This run uses the ASAP7 PDK with modified .lib files. The gates' delay, capacitance and power values were changed, so the results differ from those of the original ASAP7. The other PDK files (.lef, .gds, wire RC) are unchanged.

File: src/rtl/fp_pkg.sv
// Shared state encoding, exception bit positions and special-value constructors
// for the parametrised floating-point adder.
package fp_pkg;

    typedef enum logic [2:0] {
        ST_IDLE,
        ST_LOAD,
        ST_ALIGN,
        ST_ADD,
        ST_NORM,
        ST_ROUND,
        ST_DONE
    } fp_state_t;

    localparam int EXC_INVALID   = 3;
    localparam int EXC_OVERFLOW  = 2;
    localparam int EXC_UNDERFLOW = 1;
    localparam int EXC_ZERO      = 0;

    function automatic int fp_bias(input int exp_w);
        return (1 << (exp_w - 1)) - 1;
    endfunction

    // Positive infinity, right-aligned in a 64-bit word: {0, all-ones, 0...}.
    function automatic logic [63:0] fp_inf(input int exp_w, input int man_w);
        return ((64'd1 << exp_w) - 64'd1) << man_w;
    endfunction

    // Canonical quiet NaN: {0, all-ones, 100...}.
    function automatic logic [63:0] fp_qnan(input int exp_w, input int man_w);
        return fp_inf(exp_w, man_w) | (64'd1 << (man_w - 1));
    endfunction

endpackage

File: src/rtl/fp_align_shift.sv
// Right barrel shifter that reports whether any set bit fell off the bottom.
// Latency: combinational.
// Backpressure: none.
module fp_align_shift #(
    parameter int WIDTH = 7,
    parameter int SH_W  = 4
) (
    input  logic [WIDTH-1:0] din,
    input  logic [SH_W-1:0]  sh,
    output logic [WIDTH-1:0] dout,
    output logic             sticky
);

    logic [WIDTH-1:0] lost_mask;

    // Shifts of WIDTH or more give an all-ones mask, so everything lands in sticky.
    assign lost_mask = ~({WIDTH{1'b1}} << sh);
    assign dout      = din >> sh;
    assign sticky    = |(din & lost_mask);

endmodule

File: src/rtl/fp_add_seq.sv
// Multi-cycle FP add/sub, round-to-nearest-even, flush-to-zero, explicit specials.
// Latency: 5+k cycles from accepted start to done (k = left-normalise steps), 2 for specials.
// Backpressure: none; start is ignored unless idle, result held until the next done.
module fp_add_seq
    import fp_pkg::*;
#(
    parameter  int EXP_W = 4,
    parameter  int MAN_W = 3,
    localparam int W     = 1 + EXP_W + MAN_W
) (
    input  logic         clk,
    input  logic         clr_n,
    input  logic         start,
    input  logic         op,
    input  logic [W-1:0] a,
    input  logic [W-1:0] b,
    output logic [W-1:0] ans,
    output logic [3:0]   ans_except,
    output logic         busy,
    output logic         done
);

    localparam int MW = MAN_W + 5;  // carry, hidden, fraction, G, R, S
    localparam int AW = MAN_W + 4;  // hidden, fraction, G, R, S

    localparam logic [EXP_W-1:0] EXP_ONES = '1;
    localparam logic [EXP_W:0]   EXP_OVF  = {1'b0, EXP_ONES};
    localparam logic [EXP_W:0]   E_ONE    = {{EXP_W{1'b0}}, 1'b1};
    localparam logic [W-1:0]     QNAN     = W'(fp_qnan(EXP_W, MAN_W));
    localparam logic [W-1:0]     INF_P    = W'(fp_inf(EXP_W, MAN_W));

    fp_state_t state, state_nxt;

    logic [W-1:0]     a_r, b_r;
    logic             op_r;
    logic             sign_gt, sign_ls;
    logic [EXP_W-1:0] exp_gt, exp_ls;
    logic [MAN_W:0]   man_gt, man_ls;
    logic             spec_vld, spec_inv;
    logic [W-1:0]     spec_res;
    logic [AW-1:0]    ls_al;
    logic [MW-1:0]    mw;
    logic [EXP_W:0]   ew;
    logic             sign_r;

    // Operand unpack (LOAD)
    logic             sa, sb;
    logic [EXP_W-1:0] ea, eb;
    logic [MAN_W-1:0] fa, fb;
    logic             nan_a, nan_b, inf_a, inf_b, a_ge_b;
    logic             spec_hit, spec_inv_c;
    logic [W-1:0]     spec_res_c;

    always_comb begin
        sa = a_r[W-1];
        sb = b_r[W-1] ^ op_r;
        ea = a_r[W-2:MAN_W];
        eb = b_r[W-2:MAN_W];
        fa = (ea == '0) ? '0 : a_r[MAN_W-1:0];
        fb = (eb == '0) ? '0 : b_r[MAN_W-1:0];
        nan_a = (ea == EXP_ONES) && (fa != '0);
        nan_b = (eb == EXP_ONES) && (fb != '0);
        inf_a = (ea == EXP_ONES) && (fa == '0);
        inf_b = (eb == EXP_ONES) && (fb == '0);
        a_ge_b = {ea, fa} >= {eb, fb};
        spec_hit   = nan_a | nan_b | inf_a | inf_b;
        spec_inv_c = nan_a | nan_b | (inf_a & inf_b & (sa != sb));
        if (spec_inv_c)
            spec_res_c = QNAN;
        else if (inf_a)
            spec_res_c = {sa, INF_P[W-2:0]};
        else
            spec_res_c = {sb, INF_P[W-2:0]};
    end

    // Alignment (ALIGN)
    logic [AW-1:0] sh_dout;
    logic          sh_sticky;

    fp_align_shift #(
        .WIDTH (AW),
        .SH_W  (EXP_W)
    ) u_align (
        .din    ({man_ls, 3'b000}),
        .sh     (exp_gt - exp_ls),
        .dout   (sh_dout),
        .sticky (sh_sticky)
    );

    // Add / subtract (ADD)
    logic          eff_sub;
    logic [MW-1:0] gt_w, ls_w, add_sum;

    always_comb begin
        eff_sub = sign_gt ^ sign_ls;
        gt_w    = {1'b0, man_gt, 3'b000};
        ls_w    = {1'b0, ls_al};
        add_sum = eff_sub ? (gt_w - ls_w) : (gt_w + ls_w);
    end

    // Normalise decisions (NORM)
    logic n_carry, n_zero, n_uf, n_ok, norm_exit;

    always_comb begin
        n_carry   = mw[MW-1];
        n_zero    = (mw == '0);
        n_uf      = (ew == '0);
        n_ok      = mw[MW-2];
        norm_exit = n_carry | n_zero | n_uf | n_ok;
    end

    // Round and pack (ROUND)
    logic             rnd_up;
    logic [MAN_W+1:0] rnd_sum;
    logic [MAN_W-1:0] r_frac;
    logic [EXP_W:0]   r_exp;
    logic [W-1:0]     r_res;
    logic [3:0]       r_exc;

    always_comb begin
        rnd_up  = mw[2] & (mw[1] | mw[0] | mw[3]);
        rnd_sum = {1'b0, mw[MW-2:3]} + {{(MAN_W+1){1'b0}}, rnd_up};
        // A rounding carry leaves 10..0, so the fraction is zero and the exponent steps up.
        if (rnd_sum[MAN_W+1]) begin
            r_frac = rnd_sum[MAN_W:1];
            r_exp  = ew + E_ONE;
        end else begin
            r_frac = rnd_sum[MAN_W-1:0];
            r_exp  = ew;
        end
        r_exc = '0;
        if (mw == '0) begin
            r_res           = {sign_r, {(W-1){1'b0}}};
            r_exc[EXC_ZERO] = 1'b1;
        end else if (ew == '0) begin
            r_res                = {sign_r, {(W-1){1'b0}}};
            r_exc[EXC_UNDERFLOW] = 1'b1;
            r_exc[EXC_ZERO]      = 1'b1;
        end else if (r_exp >= EXP_OVF) begin
            r_res               = {sign_r, INF_P[W-2:0]};
            r_exc[EXC_OVERFLOW] = 1'b1;
        end else begin
            r_res = {sign_r, r_exp[EXP_W-1:0], r_frac};
        end
    end

    // FSM
    always_ff @(posedge clk or negedge clr_n) begin
        if (!clr_n)
            state <= ST_IDLE;
        else
            state <= state_nxt;
    end

    always_comb begin
        state_nxt = state;
        case (state)
            ST_IDLE:  if (start) state_nxt = ST_LOAD;
            ST_LOAD:  state_nxt = ST_ALIGN;
            ST_ALIGN: state_nxt = spec_vld ? ST_DONE : ST_ADD;
            ST_ADD:   state_nxt = ST_NORM;
            ST_NORM:  if (norm_exit) state_nxt = ST_ROUND;
            ST_ROUND: state_nxt = ST_DONE;
            ST_DONE:  state_nxt = ST_IDLE;
            default:  state_nxt = ST_IDLE;
        endcase
    end

    assign busy = (state != ST_IDLE) && (state != ST_DONE);
    assign done = (state == ST_DONE);

    // Datapath
    always_ff @(posedge clk or negedge clr_n) begin
        if (!clr_n) begin
            a_r        <= '0;
            b_r        <= '0;
            op_r       <= 1'b0;
            sign_gt    <= 1'b0;
            sign_ls    <= 1'b0;
            exp_gt     <= '0;
            exp_ls     <= '0;
            man_gt     <= '0;
            man_ls     <= '0;
            spec_vld   <= 1'b0;
            spec_inv   <= 1'b0;
            spec_res   <= '0;
            ls_al      <= '0;
            mw         <= '0;
            ew         <= '0;
            sign_r     <= 1'b0;
            ans        <= '0;
            ans_except <= '0;
        end else begin
            case (state)
                ST_IDLE: begin
                    if (start) begin
                        a_r  <= a;
                        b_r  <= b;
                        op_r <= op;
                    end
                end
                ST_LOAD: begin
                    spec_vld <= spec_hit;
                    spec_inv <= spec_inv_c;
                    spec_res <= spec_res_c;
                    if (a_ge_b) begin
                        sign_gt <= sa;
                        exp_gt  <= ea;
                        man_gt  <= {ea != '0, fa};
                        sign_ls <= sb;
                        exp_ls  <= eb;
                        man_ls  <= {eb != '0, fb};
                    end else begin
                        sign_gt <= sb;
                        exp_gt  <= eb;
                        man_gt  <= {eb != '0, fb};
                        sign_ls <= sa;
                        exp_ls  <= ea;
                        man_ls  <= {ea != '0, fa};
                    end
                end
                ST_ALIGN: begin
                    ls_al <= {sh_dout[AW-1:1], sh_dout[0] | sh_sticky};
                    if (spec_vld) begin
                        ans                     <= spec_res;
                        ans_except              <= '0;
                        ans_except[EXC_INVALID] <= spec_inv;
                    end
                end
                ST_ADD: begin
                    mw     <= add_sum;
                    ew     <= {1'b0, exp_gt};
                    // Exact cancellation is +0; an add of two zeros keeps their sign.
                    sign_r <= (eff_sub && add_sum == '0) ? 1'b0 : sign_gt;
                end
                ST_NORM: begin
                    if (n_carry) begin
                        mw <= {1'b0, mw[MW-1:2], mw[1] | mw[0]};
                        ew <= ew + E_ONE;
                    end else if (!norm_exit) begin
                        mw <= mw << 1;
                        ew <= ew - E_ONE;
                    end
                end
                ST_ROUND: begin
                    ans        <= r_res;
                    ans_except <= r_exc;
                end
                default: ;
            endcase
        end
    end

endmodule

File: config.mk
export PLATFORM = asap7
export DESIGN_NAME = fp_add_seq
export DESIGN_NICKNAME = d
export VERILOG_FILES = /design/src/rtl/fp_pkg.sv /design/src/rtl/fp_align_shift.sv /design/src/rtl/fp_add_seq.sv
export SDC_FILE = /design/constraint.sdc
export NUM_CORES = 1
export LEC_CHECK = 0
export ABC_AREA = 1
export ABC_CLOCK_PERIOD_IN_PS = 510
export BUFFER_PORTS_ARGS = -buffer_cell BUFx2_ASAP7_75t_R
export CAP_MARGIN = 20
export CORE_ASPECT_RATIO = 1.1
export CORE_MARGIN = 1
export CORE_UTILIZATION = 45
export CORNER = TC
export CTS_BUF_LIST = BUFx2_ASAP7_75t_R BUFx4_ASAP7_75t_R BUFx8_ASAP7_75t_R
export DETAILED_ROUTE_END_ITERATION = 6
export HOLD_SLACK_MARGIN = 15.0
export PLACE_DENSITY = 0.75
export SYNTH_ARGS = -nofsm -noshare
export SYNTH_HDL_FRONTEND = slang
export SYNTH_SLANG_ARGS = --single-unit
export TC_NLDM_LIB_FILES = /design/modified/asap7sc7p5t_AO_RVT_TT_nldm_211120.lib /design/modified/asap7sc7p5t_INVBUF_RVT_TT_nldm_220122.lib /design/modified/asap7sc7p5t_OA_RVT_TT_nldm_211120.lib /design/modified/asap7sc7p5t_SIMPLE_RVT_TT_nldm_211120.lib /design/modified/asap7sc7p5t_SEQ_RVT_TT_nldm_220123.lib
File: constraint.sdc
# times in ps, capacitances in fF
create_clock -name clk -period 510 [get_ports clk]
set_input_delay 51 -clock clk [delete_from_list [all_inputs] [get_ports clk]]
set_output_delay 51 -clock clk [all_outputs]
set_load 10 [all_outputs]
File: asap7_excerpts/config.mk
# From asap7/config.mk (excerpt)
# A value set with ?= is a default, which the design's own settings replace.
export DONT_USE_CELLS          = *x1p*_ASAP7* *xp*_ASAP7*
export DONT_USE_CELLS          += SDF* ICG*
export IO_PLACER_H             ?= M4
export IO_PLACER_V             ?= M5
export MIN_ROUTING_LAYER       ?= M2
export MIN_CLK_ROUTING_LAYER   ?= M4
export MAX_ROUTING_LAYER       ?= M7
File: asap7_excerpts/tech.lef
# From asap7/lef/asap7_tech_1x_201209.lef (excerpt)
LAYER M2
  TYPE ROUTING ;
  DIRECTION HORIZONTAL ;
  WIDTH 0.018 ;
  PITCH 0.045 0.036 ;
END M2
LAYER M3
  TYPE ROUTING ;
  DIRECTION VERTICAL ;
  PITCH 0.036 ;
  WIDTH 0.018 ;
END M3
LAYER M4
  TYPE ROUTING ;
  DIRECTION HORIZONTAL ;
  PITCH 0.048 ;
  WIDTH 0.024 ;
END M4
LAYER M5
  TYPE ROUTING ;
  DIRECTION VERTICAL ;
  PITCH 0.048 ;
  WIDTH 0.024 ;
END M5
LAYER M6
  TYPE ROUTING ;
  DIRECTION HORIZONTAL ;
  PITCH 0.064 ;
  WIDTH 0.032 ;
END M6
LAYER M7
  TYPE ROUTING ;
  DIRECTION VERTICAL ;
  PITCH 0.064 ;
  WIDTH 0.032 ;
  TYPE ROUTING ;
  DIRECTION VERTICAL ;
END M7
# From asap7/lef/asap7sc7p5t_28_R_1x_220121a.lef (excerpt)
SITE asap7sc7p5t
  CLASS CORE ;
  SIZE 0.054 BY 0.270 ;
END asap7sc7p5t
File: asap7_excerpts/setRC.tcl
# From asap7/setRC.tcl (excerpt)
# kohm/um and fF/um, for estimates until the routed wires are extracted.
set_layer_rc -layer M2 -resistance 4.62311E-02 -capacitance 1.84542E-01
set_layer_rc -layer M3 -resistance 3.63251E-02 -capacitance 1.53955E-01
set_layer_rc -layer M4 -resistance 2.03083E-02 -capacitance 1.89434E-01
set_layer_rc -layer M5 -resistance 1.93005E-02 -capacitance 1.71593E-01
set_layer_rc -layer M6 -resistance 1.18619E-02 -capacitance 1.76146E-01
set_layer_rc -layer M7 -resistance 1.25311E-02 -capacitance 1.47030E-01
set_wire_rc -signal -resistance 3.23151E-02 -capacitance 1.73323E-01
set_wire_rc -clock -resistance 5.13971E-02 -capacitance 1.44549E-01
File: asap7_excerpts/modified/cells.lib
/* modified .lib: these are not the original PDK's values */
/* An excerpt, not the whole library; the values are the modified ones that the flow read. Cells:
   for some kinds of gate, the type with the most instances after synthesis (run 1). Some cells of
   the worst setup path after layout (run 1) are included. Delay tables are given for some arcs of
   that path, cut to the rows and columns near its slews and loads. Of an arc's conditions, only
   those that set its delay on the path are kept. The other tables are samples, cut to their first
   index points. All files have the units and conditions of the first. Everything else is left out.
   */
/* /design/modified/asap7sc7p5t_AO_RVT_TT_nldm_211120.lib (modified) */
library (asap7sc7p5t_AO_RVT_TT_nldm_211120) {
  delay_model : table_lookup;
  capacitive_load_unit (1,ff);
  leakage_power_unit : "1pW";
  time_unit : "1ps";
  voltage_unit : "1V";
  input_threshold_pct_fall : 50;
  input_threshold_pct_rise : 50;
  nom_voltage : 0.7;
  output_threshold_pct_fall : 50;
  output_threshold_pct_rise : 50;
  slew_lower_threshold_pct_fall : 10;
  slew_lower_threshold_pct_rise : 10;
  slew_upper_threshold_pct_fall : 90;
  slew_upper_threshold_pct_rise : 90;
  lu_table_template (delay_template_7x7_x1) {
    variable_1 : input_net_transition;
    variable_2 : total_output_net_capacitance;
  }
  cell (AO21x1_ASAP7_75t_R) {
    area : 0.08748;
    leakage_power () {
      value : 132.253;
    }
    pin (Y) {
      direction : output;
      function : "(A1 * A2) + (B)";
      timing () {
        related_pin : "A1";
        timing_sense : positive_unate;
        timing_type : combinational;
        cell_rise (delay_template_7x7_x1) {
          index_1 ("5, 10, 20");
          index_2 ("0.72, 1.44");
          values ( \
            "22.2136, 26.5736", \
            "23.6896, 28.0475", \
            "26.4009, 30.7634" \
          );
        }
      }
    }
    pin (A1) {
      direction : input;
      capacitance : 0.394778;
      rise_capacitance : 0.394778;
      fall_capacitance : 0.38871;
    }
    pin (A2) {
      direction : input;
      capacitance : 0.404714;
      rise_capacitance : 0.404714;
      fall_capacitance : 0.404423;
    }
    pin (B) {
      direction : input;
      capacitance : 0.405223;
      rise_capacitance : 0.400802;
      fall_capacitance : 0.405223;
    }
  }
}
/* /design/modified/asap7sc7p5t_INVBUF_RVT_TT_nldm_220122.lib (modified) */
library (asap7sc7p5t_INVBUF_RVT_TT_nldm_211120) {
  lu_table_template (delay_template_7x7_x1) {
    variable_1 : input_net_transition;
    variable_2 : total_output_net_capacitance;
  }
  cell (BUFx2_ASAP7_75t_R) {
    area : 0.0729;
    leakage_power () {
      value : 72.3058;
    }
    pin (Y) {
      direction : output;
      function : "A";
      timing () {
        related_pin : "A";
        timing_sense : positive_unate;
        timing_type : combinational;
        cell_rise (delay_template_7x7_x1) {
          index_1 ("5, 10");
          index_2 ("1.44, 2.88, 5.76");
          values ( \
            "22.795, 27.258, 35.3002", \
            "25.1878, 29.557, 37.7466" \
          );
        }
      }
    }
    pin (A) {
      direction : input;
      capacitance : 0.512908;
      rise_capacitance : 0.512908;
      fall_capacitance : 0.512861;
    }
  }
  cell (INVx1_ASAP7_75t_R) {
    area : 0.04374;
    leakage_power () {
      value : 27.6258;
    }
    pin (Y) {
      direction : output;
      function : "!A";
      timing () {
        related_pin : "A";
        timing_sense : negative_unate;
        timing_type : combinational;
        cell_rise (delay_template_7x7_x1) {
          index_1 ("40, 80");
          index_2 ("0.72, 1.44, 2.88");
          values ( \
            "22.2797, 29.392, 40.0953", \
            "29.939, 39.9351, 55.0118" \
          );
        }
      }
    }
    pin (A) {
      direction : input;
      capacitance : 0.43395;
      rise_capacitance : 0.43395;
      fall_capacitance : 0.433753;
    }
  }
}
/* /design/modified/asap7sc7p5t_OA_RVT_TT_nldm_211120.lib (modified) */
library (asap7sc7p5t_OA_RVT_TT_nldm_211120) {
  lu_table_template (delay_template_7x7_x1) {
    variable_1 : input_net_transition;
    variable_2 : total_output_net_capacitance;
  }
  power_lut_template (power_template_7x7_x1) {
    variable_1 : input_transition_time;
    variable_2 : total_output_net_capacitance;
  }
  cell (OAI21x1_ASAP7_75t_R) {
    area : 0.11664;
    leakage_power () {
      value : 100.861;
    }
    pin (Y) {
      direction : output;
      function : "(!A1 * !A2) + (!B)";
      internal_power () {
        related_pin : "B";
        when : "(!A1 * A2)";
        rise_power (power_template_7x7_x1) {
          index_1 ("5, 10, 20");
          index_2 ("0.72, 1.44");
          values ( \
            "0.452221, 0.457078", \
            "0.439049, 0.447846", \
            "0.433325, 0.435896" \
          );
        }
      }
    }
    pin (A1) {
      direction : input;
      capacitance : 0.867672;
      rise_capacitance : 0.867672;
      fall_capacitance : 0.855699;
    }
    pin (A2) {
      direction : input;
      capacitance : 0.742948;
      rise_capacitance : 0.742948;
      fall_capacitance : 0.742889;
    }
    pin (B) {
      direction : input;
      capacitance : 0.975538;
      rise_capacitance : 0.973869;
      fall_capacitance : 0.975538;
    }
  }
  cell (OAI22x1_ASAP7_75t_R) {
    area : 0.1458;
    pin (Y) {
      direction : output;
      function : "(!A1 * !A2) + (!B1 * !B2)";
      timing () {
        related_pin : "A1";
        timing_sense : negative_unate;
        timing_type : combinational;
        when : "(!A2 * B1 * !B2)";
        cell_fall (delay_template_7x7_x1) {
          index_1 ("40, 80");
          index_2 ("0.72, 1.44, 2.88");
          values ( \
            "16.0961, 18.8298, 23.5938", \
            "21.0055, 24.6557, 31.1217" \
          );
        }
      }
    }
    pin (A1) {
      direction : input;
      capacitance : 0.834811;
      rise_capacitance : 0.822292;
      fall_capacitance : 0.834811;
    }
    pin (A2) {
      direction : input;
      capacitance : 0.942396;
      rise_capacitance : 0.942396;
      fall_capacitance : 0.940906;
    }
    pin (B1) {
      direction : input;
      capacitance : 0.763423;
      rise_capacitance : 0.762114;
      fall_capacitance : 0.763423;
    }
    pin (B2) {
      direction : input;
      capacitance : 0.874996;
      rise_capacitance : 0.874996;
      fall_capacitance : 0.862914;
    }
  }
}
/* /design/modified/asap7sc7p5t_SIMPLE_RVT_TT_nldm_211120.lib (modified) */
library (asap7sc7p5t_SIMPLE_RVT_TT_nldm_211120) {
  lu_table_template (delay_template_7x7_x1) {
    variable_1 : input_net_transition;
    variable_2 : total_output_net_capacitance;
  }
  power_lut_template (power_template_7x7_x1) {
    variable_1 : input_transition_time;
    variable_2 : total_output_net_capacitance;
  }
  cell (AND2x2_ASAP7_75t_R) {
    area : 0.08748;
    leakage_power () {
      value : 94.3652;
    }
    pin (Y) {
      direction : output;
      function : "(A * B)";
      timing () {
        related_pin : "A";
        timing_sense : positive_unate;
        timing_type : combinational;
        cell_rise (delay_template_7x7_x1) {
          index_1 ("5, 10, 20");
          index_2 ("1.44, 2.88");
          values ( \
            "17.8557, 21.1482", \
            "18.9687, 22.2513", \
            "21.09, 24.367" \
          );
        }
      }
    }
    pin (A) {
      direction : input;
      capacitance : 0.41566;
      rise_capacitance : 0.41566;
      fall_capacitance : 0.404289;
    }
    pin (B) {
      direction : input;
      capacitance : 0.452637;
      rise_capacitance : 0.452381;
      fall_capacitance : 0.452637;
    }
  }
  cell (FAx1_ASAP7_75t_R) {
    area : 0.20412;
    leakage_power () {
      value : 186.726;
    }
    pin (CON) {
      direction : output;
      function : "(!A * !B) + (!A * !CI) + (!B * !CI)";
      timing () {
        related_pin : "CI";
        timing_sense : negative_unate;
        timing_type : combinational;
        when : "(!A * B)";
        cell_rise (delay_template_7x7_x1) {
          index_1 ("10, 20, 40, 80");
          index_2 ("0.72, 1.44");
          values ( \
            "24.2875, 31.3119", \
            "27.9393, 35.0692", \
            "35.6741, 43.0565", \
            "46.5135, 56.4587" \
          );
        }
      }
    }
    pin (SN) {
      direction : output;
      function : "(A * B * !CI) + (A * !B * CI) + (!A * B * CI) + (!A * !B * !CI)";
    }
    pin (A) {
      direction : input;
      capacitance : 1.29714;
      rise_capacitance : 1.29454;
      fall_capacitance : 1.29714;
    }
    pin (B) {
      direction : input;
      capacitance : 1.41766;
      rise_capacitance : 1.41706;
      fall_capacitance : 1.41766;
    }
    pin (CI) {
      direction : input;
      capacitance : 1.06107;
      rise_capacitance : 1.05953;
      fall_capacitance : 1.06107;
    }
  }
  cell (NAND2x1_ASAP7_75t_R) {
    area : 0.08748;
    leakage_power () {
      value : 97.622;
    }
    pin (Y) {
      direction : output;
      function : "(!A) + (!B)";
      timing () {
        related_pin : "B";
        timing_sense : negative_unate;
        timing_type : combinational;
        cell_rise (delay_template_7x7_x1) {
          index_1 ("10, 20, 40, 80");
          index_2 ("1.44, 2.88, 5.76");
          values ( \
            "13.6953, 19.804, 31.8159", \
            "17.4511, 23.5576, 35.5164", \
            "23.4128, 31.0816, 43.4888", \
            "31.9244, 42.3134, 58.1178" \
          );
        }
      }
      internal_power () {
        related_pin : "B";
        rise_power (power_template_7x7_x1) {
          index_1 ("5, 10, 20");
          index_2 ("0.72, 1.44, 2.88");
          values ( \
            "0.22104, 0.229833, 0.236955", \
            "0.212344, 0.219233, 0.227202", \
            "0.203742, 0.208984, 0.216924" \
          );
        }
      }
    }
    pin (A) {
      direction : input;
      capacitance : 0.673324;
      rise_capacitance : 0.673324;
      fall_capacitance : 0.6487;
    }
    pin (B) {
      direction : input;
      capacitance : 0.673425;
      rise_capacitance : 0.672413;
      fall_capacitance : 0.673425;
    }
  }
  cell (NOR2x1_ASAP7_75t_R) {
    area : 0.08748;
    leakage_power () {
      value : 74.6771;
    }
    pin (Y) {
      direction : output;
      function : "(!A * !B)";
      timing () {
        related_pin : "B";
        timing_sense : negative_unate;
        timing_type : combinational;
        cell_fall (delay_template_7x7_x1) {
          index_1 ("20, 40, 80, 160");
          index_2 ("1.44, 2.88, 5.76");
          values ( \
            "14.0924, 18.8737, 27.834", \
            "18.5957, 24.8941, 34.5741", \
            "24.6625, 33.3492, 46.2675", \
            "33.1088, 44.9271, 62.786" \
          );
        }
      }
    }
    pin (A) {
      direction : input;
      capacitance : 0.700952;
      rise_capacitance : 0.67462;
      fall_capacitance : 0.700952;
    }
    pin (B) {
      direction : input;
      capacitance : 0.712026;
      rise_capacitance : 0.712026;
      fall_capacitance : 0.710297;
    }
  }
  cell (OR2x2_ASAP7_75t_R) {
    area : 0.08748;
    leakage_power () {
      value : 79.5986;
    }
    pin (Y) {
      direction : output;
      function : "(A) + (B)";
      timing () {
        related_pin : "A";
        timing_sense : positive_unate;
        timing_type : combinational;
        cell_rise (delay_template_7x7_x1) {
          index_1 ("5, 10, 20");
          index_2 ("1.44, 2.88, 5.76");
          values ( \
            "23.5495, 27.8436, 35.5252", \
            "25.795, 30.1093, 37.7945", \
            "30.081, 34.3397, 42.0216" \
          );
        }
      }
    }
    pin (A) {
      direction : input;
      capacitance : 0.526986;
      rise_capacitance : 0.515276;
      fall_capacitance : 0.526986;
    }
    pin (B) {
      direction : input;
      capacitance : 0.541595;
      rise_capacitance : 0.541595;
      fall_capacitance : 0.540341;
    }
  }
  cell (TIEHIx1_ASAP7_75t_R) {
    area : 0.04374;
    leakage_power () {
      value : 0.640088;
    }
    pin (H) {
      direction : output;
      function : "1";
    }
  }
  cell (XNOR2x2_ASAP7_75t_R) {
    area : 0.16038;
    pin (Y) {
      direction : output;
      function : "(A * B) + (!A * !B)";
      timing () {
        related_pin : "B";
        timing_sense : negative_unate;
        timing_type : combinational;
        when : "!A";
        cell_fall (delay_template_7x7_x1) {
          index_1 ("5, 10, 20");
          index_2 ("1.44, 2.88");
          values ( \
            "42.6619, 47.2297", \
            "44.5164, 49.042", \
            "47.7978, 52.3538" \
          );
        }
      }
    }
    pin (A) {
      direction : input;
      capacitance : 0.787851;
      rise_capacitance : 0.784398;
      fall_capacitance : 0.787851;
    }
    pin (B) {
      direction : input;
      capacitance : 0.761682;
      rise_capacitance : 0.761682;
      fall_capacitance : 0.676974;
    }
  }
  cell (XOR2x2_ASAP7_75t_R) {
    area : 0.16038;
    leakage_power () {
      value : 167.506;
    }
    pin (Y) {
      direction : output;
      function : "(A * !B) + (!A * B)";
    }
    pin (A) {
      direction : input;
      capacitance : 0.745878;
      rise_capacitance : 0.679709;
      fall_capacitance : 0.745878;
    }
    pin (B) {
      direction : input;
      capacitance : 0.787345;
      rise_capacitance : 0.787345;
      fall_capacitance : 0.781113;
    }
  }
}
/* /design/modified/asap7sc7p5t_SEQ_RVT_TT_nldm_220123.lib (modified) */
library (asap7sc7p5t_SEQ_RVT_TT_nldm_220123) {
  lu_table_template (delay_template_7x7) {
    variable_1 : input_net_transition;
    variable_2 : total_output_net_capacitance;
  }
  power_lut_template (passive_power_template_7x1) {
    variable_1 : input_transition_time;
  }
  cell (DFFASRHQNx1_ASAP7_75t_R) {
    area : 0.37908;
    leakage_power () {
      value : 181.79;
    }
    pin (QN) {
      direction : output;
      function : "IQN";
      timing () {
        related_pin : "CLK";
        timing_sense : non_unate;
        timing_type : rising_edge;
        cell_fall (delay_template_7x7) {
          index_1 ("20, 40");
          index_2 ("2.88, 5.76");
          values ( \
            "88.2136, 104.6", \
            "95.1282, 111.519" \
          );
        }
      }
    }
    pin (CLK) {
      direction : input;
      capacitance : 0.379577;
      rise_capacitance : 0.379577;
      fall_capacitance : 0.378099;
      internal_power () {
        when : "(!D * !RESETN * !SETN * !QN)";
        rise_power (passive_power_template_7x1) {
          index_1 ("5, 10");
          values ( \
            "0.37382, 0.369751" \
          );
        }
      }
    }
    pin (D) {
      direction : input;
      capacitance : 0.460577;
      rise_capacitance : 0.460577;
      fall_capacitance : 0.458179;
    }
    pin (RESETN) {
      direction : input;
      capacitance : 0.606628;
      rise_capacitance : 0.606628;
      fall_capacitance : 0.604606;
    }
    pin (SETN) {
      direction : input;
      capacitance : 0.885149;
      rise_capacitance : 0.883337;
      fall_capacitance : 0.885149;
    }
    ff (IQN,IQNN) {
      clear : "!SETN";
      clocked_on : "CLK";
      next_state : "!D";
      preset : "!RESETN";
    }
  }
}
The following results are with the modified .lib, not the original.
**Cells and area after synthesis (run 1), for the excerpt's cell types**

Instances and area:

| library cell | count | area (um^2) |
|---|---|---|
| INVx1 | 81 | 3.543 |
| DFFASRHQNx1 | 75 | 28.431 |
| NAND2x1 | 71 | 6.211 |
| OAI21x1 | 68 | 7.932 |
| NOR2x1 | 66 | 5.774 |
| AND2x2 | 31 | 2.712 |
| AO21x1 | 27 | 2.362 |
| BUFx2 | 25 | 1.822 |
| XOR2x2 | 15 | 2.406 |
| OAI22x1 | 13 | 1.895 |
| OR2x2 | 7 | 0.612 |
| FAx1 | 6 | 1.225 |
| XNOR2x2 | 3 | 0.481 |
| TIEHIx1 | 1 | 0.044 |
| other types (24) | 116 | 13.049 |
| all cells | 605 | 78.499 |

**Slew, load and delay along the final worst setup path (run 1)**

With extracted wires. A load is pins plus wire; the timer also models wire resistance, so a delay can differ from the table's value at that load.

- Path type: reg-to-reg
- Clock arrival at the launching flip-flop: 86.9 ps

Arcs:

| library cell | arc | transitions | wire delay to the input (ps) | input slew (ps) | fanout | load capacitance (fF) | arc delay (ps) | output arrival (ps) |
|---|---|---|---|---|---|---|---|---|
| DFFASRHQNx1 | CLK -> QN | rise -> fall | 0.0 | 29.8 | 4 | 3.21 | 93.4 | 180.3 |
| INVx1 | A -> Y | fall -> rise | 0.2 | 49.9 | 2 | 1.78 | 34.7 | 215.2 |
| NOR2x1 | B -> Y | rise -> fall | 0.1 | 40.6 | 2 | 1.86 | 20.5 | 235.8 |
| FAx1 | CI -> CON | fall -> rise | 0.2 | 23.4 | 1 | 1.30 | 35.0 | 271.0 |
| FAx1 | CI -> CON | rise -> fall | 0.1 | 54.4 | 1 | 1.00 | 35.5 | 306.6 |
| XOR2x2 | B -> Y | fall -> rise | 0.1 | 41.6 | 1 | 0.81 | 52.8 | 359.5 |
| XNOR2x2 | B -> Y | rise -> fall | 0.0 | 13.3 | 3 | 2.21 | 48.0 | 407.5 |
| NAND2x1 | B -> Y | fall -> rise | 0.1 | 18.9 | 2 | 1.77 | 18.4 | 426.0 |
| INVx1 | A -> Y | rise -> fall | 0.1 | 40.9 | 2 | 1.55 | 26.2 | 452.4 |
| NAND2x1 | B -> Y | fall -> rise | 0.1 | 29.0 | 4 | 3.98 | 31.4 | 483.8 |
| OAI22x1 | A1 -> Y | rise -> fall | 0.5 | 55.6 | 1 | 0.81 | 18.4 | 502.7 |

- Arrival time: 502.8 ps
- Data required time: 587.8 ps
- Setup slack: 85.0 ps

The following results are with the modified .lib, not the original.
==> flow_summary_export.csv, run 1 <==
group,metric,value,unit
status,status,"complete, no violations",
final_layout,final_nets,748,
sta,tightest_slew,224.1,ps
yosys,yosysUniqueCellTypes,38,
sta,setup_viol,0,
placement,place_hpwl,1.073,mm
detailed_routing,ant_nets,0,
sta,fmax,2353,MHz
final_layout,drive_gt1_frac,0.2655,
yosys,yosysWarnings,1,
critical_path,crit_family,"XOR/XNOR gates",
placement,io_buffers,33,
clocking,clk_latency,87,ps
placement,place_ws,98.75,ps
final_layout,final_cell_mix,"INVx1 (82), DFFASRHQNx1 (75), TIEHIx1 (75)",
grt,grt_use_total,0.07654,
clocking,cts_tree,"built",
yosys,seq_area_frac_synth,0.3622,
power_and_ir_drop,p_comb_frac,0.635,
floorplan,dieHeight,15.85,um
yosys,syn_area,78.50,um2
critical_path,worst-path-max-fanout,4,
grt,grt_pass1_wl,2.291,mm
power_and_ir_drop,p_int,1.001,mW
critical_path,crit_chain,"INVx1, NOR2x1, FAx1, FAx1, XOR2x2, XNOR2x2, NAND2x1, INVx1, NAND2x1, OAI22x1",
grt,grt_overflow_total,0,
yosys,synth-async-reset-ratio,1.000,
sta,worst_slack,85.00,ps
floorplan,die_area,231.3,um2
power_and_ir_drop,powerDensity,18070,mW/mm2
yosys,synth-seq-cells,75,
critical_path,critPathBufInv,2,
grt,grt_pass1_vias,4941,
power_and_ir_drop,clkPwrFrac,0.077,
grt,grt_max_degree,42,
final_layout,mostFrequentLayoutCell,"INVx1",
final_layout,syn2layout_area_growth,12.30,%
floorplan,die_x,14.59,um
yosys,avgSynthCellArea,0.1298,um2
final_layout,fin_util,0.5110,
critical_path,critPathCaptureType,"flop",
sta,finClkSkew,5.706,ps
sta,rsz0062_at_grt,"false",
clocking,clk_pin_slew,30,ps
placement,place.gp.congestion,0.5507,
critical_path,critPathMaxStageDelay,93,ps
detailed_routing,drtIter0Drc,93,
clocking,cts.sinks,75,
critical_path,cp.required,588,ps
clocking,numCtsBuffers,9,
sta,fin_hold_ws,16.38,ps
critical_path,reg2reg_depth,10,
floorplan,initial_utilization,0.4550,
worst_hold_path,hold_path.class,"in2async",
clocking,clock_path_buffers,2,
sta,relSlewSlack,0.2996,
sta,post-route-period-util,0.8333,
clocking,cts.htree.levels,3,
yosys,synth_ff_type,"DFFASRHQNx1",
floorplan,io_pins,34,
power_and_ir_drop,swShare,0.3720,
sta,final-hold-violation-count,0,
detailed_routing,drc,0,
power_and_ir_drop,cellLeakagePower,42.15,nW
floorplan,fp-row-count,51,
critical_path,cp_slowest_cell,"DFFASRHQNx1",
critical_path,cp_num_cells,10,
critical_path,crit_type,"reg2reg",
clocking,root_buffer,"BUFx4",
sta,fin_crit,425.0,ps
critical_path,arrival,503,ps
critical_path,crit_path_start_kind,"flop",
detailed_routing,routed_wl,1.377,mm
detailed_routing,wl_per_cell,1.661,um
run,maxCapViolations,0,
yosys,synthCells,605,
sta,setup-tns-final,0,ps
final_layout,antennaDiodeCount,0,
power_and_ir_drop,vdd_drop_max,3.570,mV
floorplan,fp.coreArea,172.5,um2
detailed_routing,dr.pass1.iters,3,
power_and_ir_drop,total_power,1.593,mW
detailed_routing,vias,5163,
power_and_ir_drop,p_seq_frac,0.289,
sta,timing.final.max_slew_violations,0,
detailed_routing,vias_per_cell,6.228,
power_and_ir_drop,power.net_switching,0.5926,mW
power groups by stage:
stage / clock (mW) / sequential [mW] / combinational, mW
2_1_floorplan: 0 / 0.453 / 0.990
3_3_place_gp: 0 / 0.466 / 0.991
3_5_place_dp: 0 / 0.469 / 1.00
4_1_cts: 0.123 / 0.460 / 1.01
5_1_grt: 0.130 / 0.467 / 1.06
6_report: 0.122 / 0.460 / 1.01
cell usage after synthesis, types with 2 or more instances:
cell,n,share of area
NAND2x1,71,0.079
OR2x2,7,0.0078
OA22x2,3,0.0056
OAI21x1,68,0.10
BUFx2,25,0.023
INVx2,5,0.0037
XNOR2x2,3,0.0061
AND3x1,21,0.023
OA211x2,3,0.0045
DFFASRHQNx1,75,0.36
NAND3x1,4,0.0082
AND2x2,31,0.035
AND2x4,2,0.0037
BUFx3,7,0.0078
OA21x2,30,0.039
AND4x1,4,0.0052
OR3x1,3,0.0033
NOR2x2,2,0.0037
AOI21x1,5,0.0074
NAND2x2,2,0.0037
OAI22x1,13,0.024
AOI22x1,6,0.011
AO21x1,27,0.030
NOR2x1,66,0.074
BUFx6f,5,0.0093
XOR2x2,15,0.031
INVx1,81,0.045
FAx1,6,0.016
NOR3x1,6,0.012
final timing paths:
kind / from / endpoint / slack (ps)
min: clr_n / mw[2] / 16
max: exp_gt[0] / ls_al[5] / 85
max reg2reg: exp_gt[0] / ls_al[5] / 85
min reg2reg: ans_except[1] / ans_except[1] / 61
max in group asynchronous: clr_n / ls_al[1] / 348
min in group clk: b[0] / b_r[0] / 23
what timing repair did:
item                                   in CTS  in global routing
hold buffers                               24                 10
resized for setup                           0                  0
endpoints found under the hold margin      58                 10
setup buffers                               0                  0
cells by family after synthesis:
kind of cell | Yosys count | synth area share
AOI/OAI and AO/OA | 158 | 0.2281
xor gates and xnor gates | 18 | 0.03678
adders and majority gates | 7 | 0.01727
buffers and inverters | 126 | 0.09528
DFF | 75 | 0.3622
other | 1 | 0.0005572
and+or+nand+nor | 220 | 0.2598
through the flow:
stage	instance area [um2]	cells
5_1_grt	88.15	829
3_5_place_dp	84.01	779
6_report	88.15	829
2_1_floorplan	81.74	679
4_1_cts	87.42	819
3_3_place_gp	84.01	779
worst register-to-register path: stages (launching register included):
cell	delay, ps
DFFASRHQNx1	93
INVx1	35
NOR2x1	21
FAx1	35
FAx1	36
XOR2x2	53
XNOR2x2	48
NAND2x1	18
INVx1	26
NAND2x1	31
OAI22x1	19
flip-flops by register name, indices dropped and copies added (netlist names), 4 cells and up:
register    count
ew              5
man_ls          4
ans_except      4
man_gt          4
exp_gt          4
ls_al           7
mw              8
b_r             8
a_r             8
exp_ls          4
ans             8
layer usage:
layer	track usage	vias up	wire, um
M1	-	2067	-
M2	0.1579	2867	491
M3	0.1734	198	774
M4	0.01691	31	78
M5	0.02177	0	32
M6	0	0	0
M7	0	-	0
layout make-up:
class / instances / area [um2]
fillers: 847 / 84.36
tie cells: 75 / 3.281
clock inverters: 5 / 0.3937
repair buffers: 70 / 5.205
well taps: 102 / 2.974
inverters: 88 / 4.053
flip-flops and latches: 75 / 28.43
multi-input cells: 403 / 42.54
clock buffers: 11 / 1.268
Note: power is estimated with default switching activity, not from simulation.
==> run 2, diff against run 1 <==
Settings changed: ABC_CLOCK_PERIOD_IN_PS 510 to 357, PLACE_DENSITY 0.75 to 0.77.
Clock period 510 ps to 357 ps, I/O delays scaled along.
The following results are with the modified .lib, not the original.
==> flow_summary_export.csv, run 2 (synthesized netlist as in run 1, its figures left out) <==
group,metric,value,unit
status,status,"finished with violations",
status,violations,"setup timing",
sta,rsz0062_at_grt,"true",
worst_hold_path,hold_path.class,"in2async",
critical_path,r2r_end,"ls_al[0]",
power_and_ir_drop,p_int,1.541,mW
critical_path,worst-path-max-fanout,3,
sta,setup_viol,3,
power_and_ir_drop,cellLeakagePower,45.82,nW
sta,tightest_slew,139.2,ps
detailed_routing,drtIter0Drc,115,
placement,io_buffers,33,
critical_path,r2r_setup_slack,-8,ps
power_and_ir_drop,clkPwrFrac,0.072,
floorplan,io_pins,34,
floorplan,fp-row-count,51,
floorplan,die_x,14.59,um
critical_path,arrival,431,ps
detailed_routing,m4WireLength,102,um
final_layout,mostFrequentLayoutCell,"BUFx2",
final_layout,drive_gt1_frac,0.3201,
detailed_routing,wl_per_cell,1.643,um
final_layout,syn2layout_area_growth,18.11,%
detailed_routing,wl_m3,815,um
final_layout,antennaDiodeCount,0,
power_and_ir_drop,powerDensity,26130,mW/mm2
floorplan,fp.coreArea,172.5,um2
detailed_routing,vias_per_cell,6.160,
detailed_routing,m2_length,506,um
clocking,numCtsBuffers,9,
final_layout,final_cell_mix,"BUFx2 (87), INVx1 (80), DFFASRHQNx1 (75), TIEHIx1 (75), NAND2x1 (69)",
power_and_ir_drop,vdd_drop_max,5.500,mV
placement,placed_cells,795,
grt,grt_pass1_wl,2.393,mm
sta,relSlewSlack,0.5651,
clocking,cts_tree,"built",
floorplan,dieHeight,15.85,um
final_layout,nFillCells,790,
clocking,clock_path_buffers,2,
clocking,cts.htree.levels,3,
sta,post-route-period-util,1.023,
clocking,cts.sinks,75,
grt,grt_overflow_total,0,
floorplan,initial_utilization,0.4550,
clocking,root_buffer,"BUFx4",
power_and_ir_drop,power.net_switching,0.8809,mW
grt,grt_max_degree,57,
run,maxCapViolations,0,
critical_path,reg2reg_depth,10,
sta,finClkSkew,5.730,ps
sta,fmax,2738,MHz
critical_path,critPathCaptureType,"flop",
detailed_routing,drc,0,
detailed_routing,vias,5421,
critical_path,crit_type,"reg2reg",
power_and_ir_drop,swShare,0.3637,
critical_path,crit-reg2reg-launch,"exp_gt[0]",
critical_path,cp.required,423,ps
placement,place.gp.congestion,0.5319,
sta,fin_crit,365.3,ps
sta,final-hold-violation-count,0,
grt,grt_use_total,0.07863,
placement,place_hpwl,1.098,mm
critical_path,crit_end,"ls_al[0]",
detailed_routing,ant_nets,0,
clocking,clk_latency,86,ps
critical_path,crit_path_start,"exp_gt[0]",
final_layout,final_cells,880,
clocking,clk_pin_slew,28,ps
critical_path,crit_path_start_kind,"flop",
sta,timing.final.max_slew_violations,0,
floorplan,die_area,231.3,um2
final_layout,final_nets,799,
detailed_routing,routed_wl,1.446,mm
grt,grt_pass1_vias,5236,
detailed_routing,dr.pass1.iters,6,
sta,worst_slack,-8.286,ps
sta,setup-tns-final,-10.99,ps
power_and_ir_drop,p_comb_frac,0.661,
power_and_ir_drop,p_seq_frac,0.267,
## run 2: cell types whose count changed in the layout (fill, tap and decap cells not counted), sizes merged
cell and change:
BUF +51
## run 2: how the worst min path moves through the flow
| stage | startpoint | endpoint |
|---|---|---|
| 6_report | clr_n | mw[6] |
| 5_1_grt | start | state[0] |
| 4_1_cts | start | state[0] |
| 3_5_place_dp | clr_n | mw[4] |
| 3_3_place_gp | clr_n | mw[4] |
| 2_1_floorplan | clr_n | a_r[0] |
## run 2: metal layers
| layer | vias up | share of wire | GRT usage |
|---|---|---|---|
| M1 | 2169 | - | - |
| M2 | 3006 | 0.35 | 0.1624 |
| M3 | 222 | 0.56 | 0.1813 |
| M4 | 24 | 0.071 | 0.01898 |
| M5 | 0 | 0.015 | 0.01637 |
| M6 | 0 | 0 | 0 |
| M7 | - | 0 | 0 |
## run 2: per-stage QoR
stage | total power, mW | utilization | area, um2 | setup WS, ps | hold slack (ps)
2_1_floorplan | 2.074 | - | 81.90 | -39.83 | 9.882
3_3_place_gp | 2.152 | 0.4964 | 85.63 | 2.528 | 54.80
3_5_place_dp | 2.176 | 0.4964 | 85.63 | -5.240 | 54.46
4_1_cts | 2.393 | 0.5324 | 91.84 | -8.063 | 21.20
5_1_grt | 2.507 | 0.5374 | 92.71 | -19.27 | 17.16
6_report | 2.422 | 0.5374 | 92.71 | -8.286 | 22.09
## run 2: area by class of cell
class | instances | area (um2) | area share
multi-input cells | 403 | 42.72 | 0.4608
flip-flops and latches | 75 | 28.43 | 0.3067
repair buffers | 121 | 9.550 | 0.1030
inverters | 88 | 4.097 | 0.04419
tie cells | 75 | 3.281 | 0.03538
well taps | 102 | 2.974 | 0.03208
clock buffers | 11 | 1.268 | 0.01368
clock inverters | 5 | 0.3937 | 0.004246
## run 2: what timing repair did
| action | 4_1_cts | 5_1_grt |
|---|---|---|
| hold buffers | 55 | 0 |
| gates resized for setup | 4 | 2 |
| endpoints found under the hold margin | 37 | 0 |
| setup endpoints to repair | 6 | 12 |
| setup buffers | 5 | 9 |
| pin swaps | 4 | 10 |
## run 2: worst max-delay path, cell delays in order, from the launching register on
cell and delay (ps):
DFFASRHQNx1 81, INVx2 20, NOR2x1 17, FAx1 38, FAx1 32, XOR2x2 50
XNOR2x2 50, NAND2x2 17, INVx3 14, OAI21x1 10, OA21x2 18
## run 2: power by group through the flow
stage / clock network (mW) / logic [mW] / registers, mW
5_1_grt: 0.185 / 1.67 / 0.656
6_report: 0.174 / 1.60 / 0.648
3_5_place_dp: 0 / 1.52 / 0.661
2_1_floorplan: 0 / 1.43 / 0.647
3_3_place_gp: 0 / 1.49 / 0.657
4_1_cts: 0.176 / 1.57 / 0.648
==> run 3, diff against run 2 <==
Settings changed: CAP_MARGIN 20 to not set, CORE_ASPECT_RATIO 1.1 to 1.4, CTS_BUF_LIST BUFx2_ASAP7_75t_R BUFx4_ASAP7_75t_R BUFx8_ASAP7_75t_R to BUFx8_ASAP7_75t_R.
The following results are with the modified .lib, not the original.
==> flow_summary_export.csv, run 3 (synthesized netlist as in run 1, its figures left out) <==
group,metric,value,unit
status,status,"finished with violations",
status,violations,"setup timing",
grt,grt_pass1_wl,2.351,mm
sta,finClkSkew,4.823,ps
sta,timing.final.max_slew_violations,0,
final_layout,final_cell_mix,"INVx1 (78), DFFASRHQNx1 (75), TIEHIx1 (75)",
grt,grt_max_degree,76,
detailed_routing,routed_wl,1.407,mm
sta,fmax,2771,MHz
sta,final-hold-violation-count,0,
critical_path,crit_type,"reg2reg",
grt,grt_pass1_vias,5228,
power_and_ir_drop,powerDensity,26740,mW/mm2
clocking,clk_latency,74,ps
clocking,cts.htree.levels,3,
final_layout,fin_util,0.5292,
critical_path,crit_path_start_kind,"flop",
floorplan,dieHeight,17.63,um
detailed_routing,drtIter0Drc,89,
final_layout,final_nets,759,
sta,worst_slack,-3.893,ps
clocking,clock_path_buffers,2,
clocking,clk_pin_slew,20,ps
detailed_routing,drc,0,
run,maxCapViolations,0,
final_layout,register_area,28.43,um2
worst_hold_path,hold_path.class,"in2async",
detailed_routing,vias,5230,
clocking,cts_tree,"built",
floorplan,io_pins,34,
grt,grt_use_total,0.07747,
clocking,numCtsBuffers,9,
critical_path,cp.required,410,ps
floorplan,die_area,232.0,um2
sta,post-route-period-util,1.011,
floorplan,die_x,13.16,um
final_layout,syn2layout_area_growth,15.42,%
detailed_routing,vias_per_cell,6.138,
floorplan,fp-row-count,57,
placement,placed_cells,808,
power_and_ir_drop,cellLeakagePower,44.26,nW
sta,relSlewSlack,0.4925,
final_layout,nFillCells,817,
final_layout,drive_gt1_frac,0.2846,
critical_path,worst-path-max-fanout,3,
detailed_routing,ant_nets,0,
final_layout,multi_input_area,42.66,um2
grt,grt_overflow_total,0,
sta,rsz0062_at_grt,"true",
sta,fin_crit,360.9,ps
clocking,cts.sinks,75,
floorplan,fp.coreArea,171.2,um2
final_layout,final_cells,852,
clocking,root_buffer,"BUFx8",
critical_path,critPathCaptureType,"flop",
detailed_routing,wl_per_cell,1.651,um
placement,place_hpwl,1.104,mm
final_layout,mostFrequentLayoutCell,"INVx1",
floorplan,initial_utilization,0.4585,
sta,setup_viol,1,
final_layout,antennaDiodeCount,0,
placement,place.gp.congestion,0.5452,
placement,io_buffers,33,
power_and_ir_drop,vdd_drop_max,10.24,mV
detailed_routing,dr.pass1.iters,4,
critical_path,arrival,414,ps
sta,tightest_slew,162.4,ps
[run 3: cell count changes in the layout (fill, tap and decap cells not counted), sizes merged]
cell  delta
INV      +1
BUF     -41
[run 3: power breakdown]
part	switching [mW]	leakage [nW]	internal (mW)
combinational	0.699	34.6	0.846
clock	0.0876	1.64	0.142
sequential	0.0918	8.04	0.556
total	0.878	44.3	1.54
[run 3: path summary, 6_finish.rpt]
check,endpoint,startpoint,slack (ps),depth (start not counted)
min,mw[4],clr_n,15,3
max in group asynchronous,ans[7],clr_n,294,3
min reg2reg,ans_except[1],ans_except[1],62,1
max reg2reg,ls_al[0],exp_gt[0],-4,10
min in group clk,b_r[0],b[0],21,4
max,ls_al[0],exp_gt[0],-4,10
[run 3: stage by stage]
stage                     total power, mW  TNS, ps  hold slack, ps  instance area [um2]  setup WS (ps)
after floorplan                     2.074   -82.77           9.882                81.90         -39.83
after global placement              2.153        0           61.78                86.07          1.803
after detailed placement            2.178   -1.641           63.20                86.07         -1.641
after CTS                           2.410   -5.565           19.96                90.15         -5.565
after global routing                2.506   -39.72           19.22                90.60         -13.54
final                               2.422   -3.893           14.67                90.60         -3.893
[run 3: layout make-up]
type | instances | share of cell area
clock inverters | 6 | 0.006276
well taps | 114 | 0.03669
multi-input cells | 403 | 0.4709
repair buffers | 81 | 0.07145
inverters | 88 | 0.04538
tie cells | 75 | 0.03621
clock buffers | 10 | 0.01931
flip-flops and latches | 75 | 0.3138
[run 3: repair_timing]
action                                  CTS  global route
setup buffers                             0             4
hold buffers                             24             0
resized for setup                         1             3
hold endpoints to repair                 93             0
gates cloned                              0             0
pin swaps                                 1             6
endpoints found under the setup margin    2             7
[run 3: worst max-delay path, stage by stage (launching register included)]
cell         delay (ps)
DFFASRHQNx1          78
INVx2                20
NOR2x1               16
FAx1                 35
FAx1                 32
XOR2x2               50
XNOR2x2              50
NAND2x2              17
INVx3                13
OAI21x1              10
OA21x2               18
[run 3: routing by layer]
| layer | vias up | global-route usage | wire length [um] |
|---|---|---|---|
| M1 | 2090 | - | - |
| M2 | 2925 | 0.1373 | 450 |
| M3 | 192 | 0.1990 | 855 |
| M4 | 23 | 0.01861 | 79 |
| M5 | 0 | 0.01504 | 21 |
| M6 | 0 | 0 | 0 |
| M7 | - | 0 | 0 |
